### src/rtl/bitbang_host_if.sv
// Host-side bit-bang link for the miner.
// Deserialises 512-bit work frames (midstate, then data) from RxD/RxC/RxTxR.
// Queues golden nonces from the core and serialises them, LSB byte first,
// over TxD. Each transmitted byte is preceded by a marker bit, one bit per TxC edge.
module bitbang_host_if #(
  parameter int FIFO_DEPTH  = 4,
  parameter int SYNC_STAGES = 2
) (
  input  logic                          clk,
  input  logic                          reset,
  input  logic                          RxD,
  input  logic                          RxC,
  input  logic                          RxTxR,
  input  logic                          TxC,
  output logic                          TxD,
  output logic [255:0]                  midstate,
  output logic [255:0]                  data,
  output logic                          work_valid,
  output logic                          frame_err,
  input  logic [31:0]                   nonce_in,
  input  logic                          nonce_valid,
  output logic [$clog2(FIFO_DEPTH):0]   fifo_count,
  output logic [7:0]                    drop_count
);

  localparam int AW = $clog2(FIFO_DEPTH);
  localparam int CW = AW + 1;

  typedef enum logic [0:0] {
    TX_IDLE = 1'b0,
    TX_BITS = 1'b1
  } tx_state_t;

  // ---------------------------------------------------------------------------
  // Input synchronisers and rising-edge detection
  // Bit order in the packed vectors: {TxC, RxTxR, RxC, RxD}.
  // ---------------------------------------------------------------------------
  logic [3:0] pins_s;
  logic [3:0] sync_r [SYNC_STAGES];
  logic [3:0] dly_r;
  logic [2:0] rise_r;
  logic       rxd_s;
  logic       rxc_rise_s;
  logic       rxtxr_rise_s;
  logic       txc_rise_s;

  assign pins_s       = {TxC, RxTxR, RxC, RxD};
  assign rxd_s        = dly_r[0];
  assign rxc_rise_s   = rise_r[0];
  assign rxtxr_rise_s = rise_r[1];
  assign txc_rise_s   = rise_r[2];

  // Synchronise host pins, delay RxD to stay aligned with the RxC edge pulse.
  always_ff @(posedge clk or posedge reset) begin
    if (reset) begin
      for (int i = 0; i < SYNC_STAGES; i++) begin
        sync_r[i] <= 4'd0;
      end
      dly_r  <= 4'd0;
      rise_r <= 3'd0;
    end else begin
      sync_r[0] <= pins_s;
      for (int i = 1; i < SYNC_STAGES; i++) begin
        sync_r[i] <= sync_r[i-1];
      end
      dly_r  <= sync_r[SYNC_STAGES-1];
      rise_r <= sync_r[SYNC_STAGES-1][3:1] & ~dly_r[3:1];
    end
  end

  // ---------------------------------------------------------------------------
  // Receive path
  // ---------------------------------------------------------------------------
  logic [7:0]   byte_r;
  logic [7:0]   byte_s;
  logic [9:0]   bit_cnt_r;
  logic [511:0] sr_r;

  assign byte_s = {rxd_s, byte_r[7:1]};

  // Shift in RxC bits, assemble bytes, and commit or reject the frame on RxTxR.
  always_ff @(posedge clk or posedge reset) begin
    if (reset) begin
      byte_r     <= 8'd0;
      bit_cnt_r  <= 10'd0;
      sr_r       <= 512'd0;
      midstate   <= 256'd0;
      data       <= 256'd0;
      work_valid <= 1'b0;
      frame_err  <= 1'b0;
    end else begin
      work_valid <= 1'b0;
      frame_err  <= 1'b0;
      if (rxtxr_rise_s) begin
        // A coincident RxC bit is dropped: the frame strobe takes priority.
        if (bit_cnt_r == 10'd512) begin
          midstate   <= sr_r[511:256];
          data       <= sr_r[255:0];
          work_valid <= 1'b1;
        end else if (bit_cnt_r != 10'd0) begin
          frame_err <= 1'b1;
        end
        bit_cnt_r <= 10'd0;
        byte_r    <= 8'd0;
      end else if (rxc_rise_s) begin
        byte_r <= byte_s;
        if (bit_cnt_r != 10'd513) begin
          bit_cnt_r <= bit_cnt_r + 10'd1;
        end
        // Once the counter passes 512 the frame is doomed, so stop shifting.
        if ((bit_cnt_r[2:0] == 3'd7) && (bit_cnt_r < 10'd512)) begin
          sr_r <= {sr_r[503:0], byte_s};
        end
      end
    end
  end

  // ---------------------------------------------------------------------------
  // Golden-nonce FIFO
  // ---------------------------------------------------------------------------
  logic [31:0]   mem_r [FIFO_DEPTH];
  logic [AW-1:0] wr_ptr_r;
  logic [AW-1:0] rd_ptr_r;
  logic [CW-1:0] count_r;
  logic          full_s;
  logic          empty_s;
  logic          push_ok_s;
  logic          pop_s;
  logic [31:0]   head_s;

  assign full_s     = (count_r == CW'(FIFO_DEPTH));
  assign empty_s    = (count_r == CW'(0));
  // When full, a push is still taken if the head leaves in the same cycle.
  assign push_ok_s  = nonce_valid && (!full_s || pop_s);
  assign head_s     = mem_r[rd_ptr_r];
  assign fifo_count = count_r;

  // Nonce storage; contents are qualified by the pointers, so no reset needed.
  always_ff @(posedge clk) begin
    if (push_ok_s) begin
      mem_r[wr_ptr_r] <= nonce_in;
    end
  end

  // FIFO pointers, occupancy and saturating drop counter.
  always_ff @(posedge clk or posedge reset) begin
    if (reset) begin
      wr_ptr_r   <= '0;
      rd_ptr_r   <= '0;
      count_r    <= '0;
      drop_count <= 8'd0;
    end else begin
      if (push_ok_s) begin
        wr_ptr_r <= wr_ptr_r + AW'(1);
      end
      if (pop_s) begin
        rd_ptr_r <= rd_ptr_r + AW'(1);
      end
      case ({push_ok_s, pop_s})
        2'b10:   count_r <= count_r + CW'(1);
        2'b01:   count_r <= count_r - CW'(1);
        default: count_r <= count_r;
      endcase
      if (nonce_valid && !push_ok_s && (drop_count != 8'd255)) begin
        drop_count <= drop_count + 8'd1;
      end
    end
  end

  // ---------------------------------------------------------------------------
  // Transmit FSM
  // ---------------------------------------------------------------------------
  tx_state_t state_r;
  tx_state_t state_s;
  logic [2:0] bit_idx_r;
  logic [2:0] bit_idx_s;
  logic [1:0] byte_idx_r;
  logic [1:0] byte_idx_s;
  logic       txd_r;
  logic       txd_s;

  assign TxD = txd_r;

  // Transmit state register.
  always_ff @(posedge clk or posedge reset) begin
    if (reset) begin
      state_r    <= TX_IDLE;
      bit_idx_r  <= 3'd0;
      byte_idx_r <= 2'd0;
      txd_r      <= 1'b0;
    end else begin
      state_r    <= state_s;
      bit_idx_r  <= bit_idx_s;
      byte_idx_r <= byte_idx_s;
      txd_r      <= txd_s;
    end
  end

  // Next-state logic: marker, then 8 data bits per byte; RxTxR aborts to byte 0.
  always_comb begin
    state_s    = state_r;
    bit_idx_s  = bit_idx_r;
    byte_idx_s = byte_idx_r;
    txd_s      = txd_r;
    pop_s      = 1'b0;
    if (rxtxr_rise_s) begin
      state_s    = TX_IDLE;
      bit_idx_s  = 3'd0;
      byte_idx_s = 2'd0;
      txd_s      = 1'b0;
    end else if (txc_rise_s) begin
      case (state_r)
        TX_IDLE: begin
          if (!empty_s) begin
            txd_s     = 1'b1;
            state_s   = TX_BITS;
            bit_idx_s = 3'd0;
          end else begin
            txd_s = 1'b0;
          end
        end
        TX_BITS: begin
          txd_s     = head_s[{byte_idx_r, bit_idx_r}];
          bit_idx_s = bit_idx_r + 3'd1;
          if (bit_idx_r == 3'd7) begin
            state_s = TX_IDLE;
            // byte_idx wraps from 3 back to 0 as the head is retired.
            byte_idx_s = byte_idx_r + 2'd1;
            if (byte_idx_r == 2'd3) begin
              pop_s = 1'b1;
            end else begin
              pop_s = 1'b0;
            end
          end else begin
            state_s = TX_BITS;
          end
        end
        default: begin
          state_s    = TX_IDLE;
          bit_idx_s  = 3'd0;
          byte_idx_s = 2'd0;
          txd_s      = 1'b0;
        end
      endcase
    end else begin
      state_s = state_r;
    end
  end

endmodule

### config.mk
export PLATFORM = asap7
export DESIGN_NAME = bitbang_host_if
export DESIGN_NICKNAME = d
export VERILOG_FILES = /design/src/rtl/bitbang_host_if.sv
export SDC_FILE = /design/constraint.sdc
export NUM_CORES = 2
export LEC_CHECK = 0
export ABC_CLOCK_PERIOD_IN_PS = 5500
export BUFFER_PORTS_ARGS = -buffer_cell BUFx2_ASAP7_75t_R
export CAP_MARGIN = 20
export CELL_PAD_IN_SITES_DETAIL_PLACEMENT = 0
export CELL_PAD_IN_SITES_GLOBAL_PLACEMENT = 2
export CORE_MARGIN = 1.2
export CORE_UTILIZATION = 45
export CORNER = TC
export CTS_BUF_LIST = BUFx4_ASAP7_75t_R BUFx8_ASAP7_75t_R
export CTS_CLUSTER_DIAMETER = 40
export CTS_CLUSTER_SIZE = 20
export DETAILED_ROUTE_END_ITERATION = 8
export PLACE_DENSITY_LB_ADDON = 0.1
export SETUP_SLACK_MARGIN = 50.0
export SLEW_MARGIN = 20
export SYNTH_ARGS = -nofsm -noshare
export SYNTH_HDL_FRONTEND = slang
export SYNTH_SLANG_ARGS = --single-unit
### constraint.sdc
# times in ps, capacitances in fF
create_clock -name clk -period 5500 [get_ports clk]
set_clock_uncertainty 5 [all_clocks]
set_input_delay 1100 -clock clk [delete_from_list [all_inputs] [get_ports clk]]
set_output_delay 1100 -clock clk [all_outputs]
set_load 5 [all_outputs]
# After elaboration in Yosys (flattened, before gate mapping)
# Memory sizes are Yosys's and may differ from the RTL's.
# Index checks and enable logic that the tools add are counted.
# totals
register_bits	1081
mem_bits_rw	128
input_bits	39
out_inout_bits	526
elab_cells	100
mem_count	1
# classes
addsub	8
order_cmp	2
eq_ne	10
muxes	36
bitwise	4
n_reduce_logical	20
# memory_table
name	depth	width	rd	rd_ports_with_merged_regs	write_ports	line_no	source
mem_r	4	32	1	0	1	121	logic [31:0] mem_r [FIFO_DEPTH];
# op_table
op	n
$mux W10	3
$mux W1	19
$mux W8	2
$pmux W3 S2	2
$reduce_bool A2 Y1	6
$add A10 B1 Y10 const B	1
$eq A10 B10 Y1 const B	1
$lt A10 B10 Y1 const B	1
$ne A10 B10 Y1 const B	1
$reduce_bool A10 Y1	1
$eq A3 B3 Y1 const B	3
$mux W3	3
$add A8 B1 Y8 const B	1
$mux W2	4
$ne A8 B8 Y1 const B	1
$add A2 B1 Y2 const B	3
$add A3 B1 Y3 const B	2
$lt A5 B6 Y1 const B	1
$reduce_and A2 Y1	3
$reduce_and A3 Y1	2
$bmux W1 S5	1
$eq A2 B2 Y1 const B	2
$logic_and A1 B1 Y1	4
$pmux W1 S2	2
9 further kinds	11

# Longest topological paths before layout
# depth
word_depth	11
ltp_mapped	10
ltp_nobuf	7

# Worst setup path before layout
# No wires, ideal clock.
# synth_path
kind	input to register
start	input nonce_valid
end	register drop_count[5]
setup_time_ps	19.0
arrival_time_ps	1245.1
t_required_ps	5476.0
slack_ps	4230.9
path_stages	5
n_path_buf	0
path_cell_list	AND4x1 > AND2x2 > NAND2x1 > OR4x1 > XNOR2x2
# synth_via
elab_chain_cells	4
# synth_lines
element	line_no	source
from (decl)	21	input logic nonce_valid,
$logic_and A1 B1 Y1	134	assign push_ok_s = nonce_valid && (!full_s || pop_s);
$logic_not A1 Y1	164	if (nonce_valid && !push_ok_s && (drop_count != 8'd255)) begin
$logic_and A1 B1 Y1 (*) (2 in a row)	164	
to (signal assigned)	165	drop_count <= drop_count + 8'd1;
to (decl)	23	output logic [7:0] drop_count
# Every way passes the cells marked *; elsewhere a longest branch is shown, timed or not.
# A chain may end at the register's enable or synchronous reset.

==> results.tsv <==
metric	value	unit
cts-hold-fix-buffers	0	
critical-path-slowest-cell	BUFx3_ASAP7_75t_R	
area_share_of_fa_ha_maj_cells_after_synthesis	0	%
static-leakage-power	682.0	nW
p_total	420.3	uW
cpLargestDelayFamily	buffers and inverters	
drt_pass1_iterations	4	
synth_warnings	1	
synth.cell_area	754.7	um2
clkTransAtPathRegs	23	ps
routed_via_density	6.929	
tritoncts	done	
seqCellArea	446.7	um2
worst-slew-pin-transition	265.8	ps
syn2layout_area_growth	13.72	%
synth_comb_area_leader	compound AO/OA/AOI/OAI gates	
report.final.hold_viol_count	0	
share_seq_of_total_power	50.2	%
detail_route.iter0.violations	1162	
finalWeightedCongestion	0.5550	
port_buffers	564	
share_comb_of_total_power	18.8	%
setup_repair_after_global_routing_missed_its_margin	false	
syn-instance-count	4703	
cp.arrival	1578	ps
finalNetCount	6235	
first_global_vias	40011	
start_util	45.29	%
timing_max_transition_violations_final	0	
synth_cell_types	35	
wl_m4	1.091	mm
cts_htree_levels	3	
synth_compound_area_share	18.52	%
run_status	finished, final reports clean	
maxCapViolations	0	
detailroute.via_count	45706	
clock_tree.buffer_depth	3	
clock_power_share	31.0	%
worst_slew_slack_as_a_fraction_of_its_limit	16.95	%
die_w	43.35	um
site_row_count	151	
grt_use_total	10.08	%
cp_common_cell	BUFx3_ASAP7_75t_R	
post_route_cells_drive_above_1_share	31.88	%
path_cells	BUFx2 -> INVx4 -> BUFx3 -> BUFx3 -> BUFx10 -> BUFx3	
crit_path_start_kind	primary input	
ffs_w_async_s_r_synth	89.40	%
number_of_clock_buffers_inserted_by_tritoncts	70	
postRouteAntennaNets	0	
worst_ep_required_time	5619	ps
cp_max_fo	129	
routed_length_on_m3	7.963	mm
boundaryPins	565	
wl_m2	6.597	mm
postLayoutCellArea	858.3	um2
period_minus_slack	1458	ps
endpoint_kind	async pin	
grt_first_pass_wirelength	24.31	mm
antenna_cells	0	
hold_path.class	reg2reg	
cp_slowest_stage_delay	95	ps
multi_input_comb_area	258.5	um2
power.density	489.7	nW/um2
placedInstanceArea	835.6	um2
overflow	0	
cp.buffers_inverters	6	
dominantRegCellSynth	DFFASRHQNx1_ASAP7_75t_R	
chipHeight	43.35	um
setup_tns	0	ps
synth_xor_area_share	0.3187	%
grt_max_degree	186	
avgRoutedWirePerCell	2.437	um
design.die.area	1879	um2
post_cts_resized	0	
p_switching	135.9	uW
core_area	1667	um2
root_buffer	BUFx8_ASAP7_75t_R	
synth_simple_gate_area_share	15.41	%
detailed_place_hpwl	10.82	mm
setup_viol	0	
post_synth.cell_area_avg	0.1605	um2
switching_share	32.32	%
fin_crit_sh	26.51	%
insertion_delay_of_the_later_clocked_pin_in_the_worst_skew_pair	103	ps
power.internal	283.8	uW
cts_post_setup_buffers_inserted	0	
synthesized_flop_and_latch_total	1208	
setup.worst_path.class	in2async	
detail_route.wirelength	16.08	mm
sinks_on_clock_net	1208	
vdd.ir_drop.worst	0.3073	mV
filler_cell_count	8976	
detail_route.drc_violations	0	
ys_seq_area_share	59.19	%
fmax	0.6858	GHz
[cells in the final DEF, fill, tap and decap left out, types with 72 or more instances in the layout]
cell                     Yosys  final
AND2x2_ASAP7_75t_R         535    535
DFFASRHQNx1_ASAP7_75t_R   1080   1080
OA21x2_ASAP7_75t_R         524    524
NOR2x1_ASAP7_75t_R         142    142
AO21x2_ASAP7_75t_R         112    112
NAND2x1_ASAP7_75t_R        565    565
DFFHQNx1_ASAP7_75t_R       128    128
BUFx8_ASAP7_75t_R            0     72
TIEHIx1_ASAP7_75t_R          1   1080
INVx1_ASAP7_75t_R          591    590
BUFx2_ASAP7_75t_R          252    564
AOI21x1_ASAP7_75t_R        514    514
[worst paths after layout]
kind | from | end | slack (ps) | cells after the start
worst max-delay path | reset | sr_r[246]$_DFFE_PP0P_ | 4042 | 6
worst min-delay path | sync_r[0]$_DFF_PP0_ | dly_r[0]$_DFF_PP0_ | 38 | 1
worst max register to register | rise_r[1]$_DFF_PP0_ | data[238]$_DFFE_PP0P_ | 4694 | 6
worst min register to register | sync_r[0]$_DFF_PP0_ | dly_r[0]$_DFF_PP0_ | 38 | 1
max in group clk | fifo_count[0]$_DFFE_PP0P_ | fifo_count[0] | 4158 | 2
min in group asynchronous | reset | data[24]$_DFFE_PP0P_ | 1005 | 2
[cell usage after synthesis (all sizes together) (4+ instances only)]
cell type  number  area (um2)
OAI21          26       3.033
OA21          524       53.48
OR2            24       2.100
OR4             8      0.8165
AND4            4      0.4082
XNOR2          13       2.085
AO21          146       14.41
AOI21         514       59.95
DFFASRHQN    1080       409.4
BUF           284       23.62
AND3           23       2.012
INV           591       25.85
OA211          46       5.365
AND2          535       46.80
NOR2          142       12.42
OR3            21       1.837
AO221          13       1.895
NAND2         565       49.43
DFFHQN        128       37.32
[area by class of cell]
cell class	count	area share, %
clock buffers	89	1.670
clock inverters	5	0.07644
inverters	591	3.017
multi-input cells	2619	30.12
flip-flops and latches	1208	52.05
well taps	378	1.284
tie cells	1080	5.504
repair buffers	626	6.279
[routing by layer]
metal | share of wire [%] | GRT usage [%]
M2 | 41 | 25.28
M3 | 50 | 20.33
M4 | 6.8 | 2.245
M5 | 2.6 | 1.693
M6 | 0 | 0
M7 | 0 | 0
[kinds of logic (layout without fill, tap and decap cells)]
| logic type | after synthesis | in the layout |
|---|---|---|
| AOI/OAI and AO/OA | 1278 | 1278 |
| xor gates and xnor gates | 15 | 15 |
| buffers and inverters | 875 | 1311 |
| DFF | 1208 | 1208 |
| other | 1 | 1080 |
| and+or+nand+nor | 1326 | 1326 |
[through the flow]
| stage | hold slack, ps | util (%) | worst slack, ps | instances |
|---|---|---|---|---|
| final | 38.28 | 51.50 | 4042 | 6596 |
| after CTS | 38.32 | 51.04 | 3984 | 6576 |
| after global routing | 39.89 | 51.50 | 4024 | 6596 |
| after global placement | 42.50 | 50.14 | 3872 | 6482 |
| after detailed placement | 42.38 | 50.14 | 3870 | 6482 |
| after floorplan | 41.63 | - | 1359 | 5782 |
[registers in the layout (all words and copies together) (netlist names), 4 cells and up]
name / flops
midstate: 256
data: 256
dly_r: 4
bit_cnt_r: 10
sr_r: 512
drop_count: 8
sync_r: 8
byte_r: 7
mem_r: 128
[power groups by stage]
| stage | combinational (mW) | clock, mW | sequential (mW) |
|---|---|---|---|
| 2_1_floorplan | 0.0759 | 0 | 0.215 |
| 3_3_place_gp | 0.0774 | 0 | 0.217 |
| 3_5_place_dp | 0.0784 | 0 | 0.217 |
| 4_1_cts | 0.0786 | 0.133 | 0.211 |
| 5_1_grt | 0.0838 | 0.140 | 0.212 |
| 6_report | 0.0791 | 0.130 | 0.211 |
(Power assumes the default switching activity.)
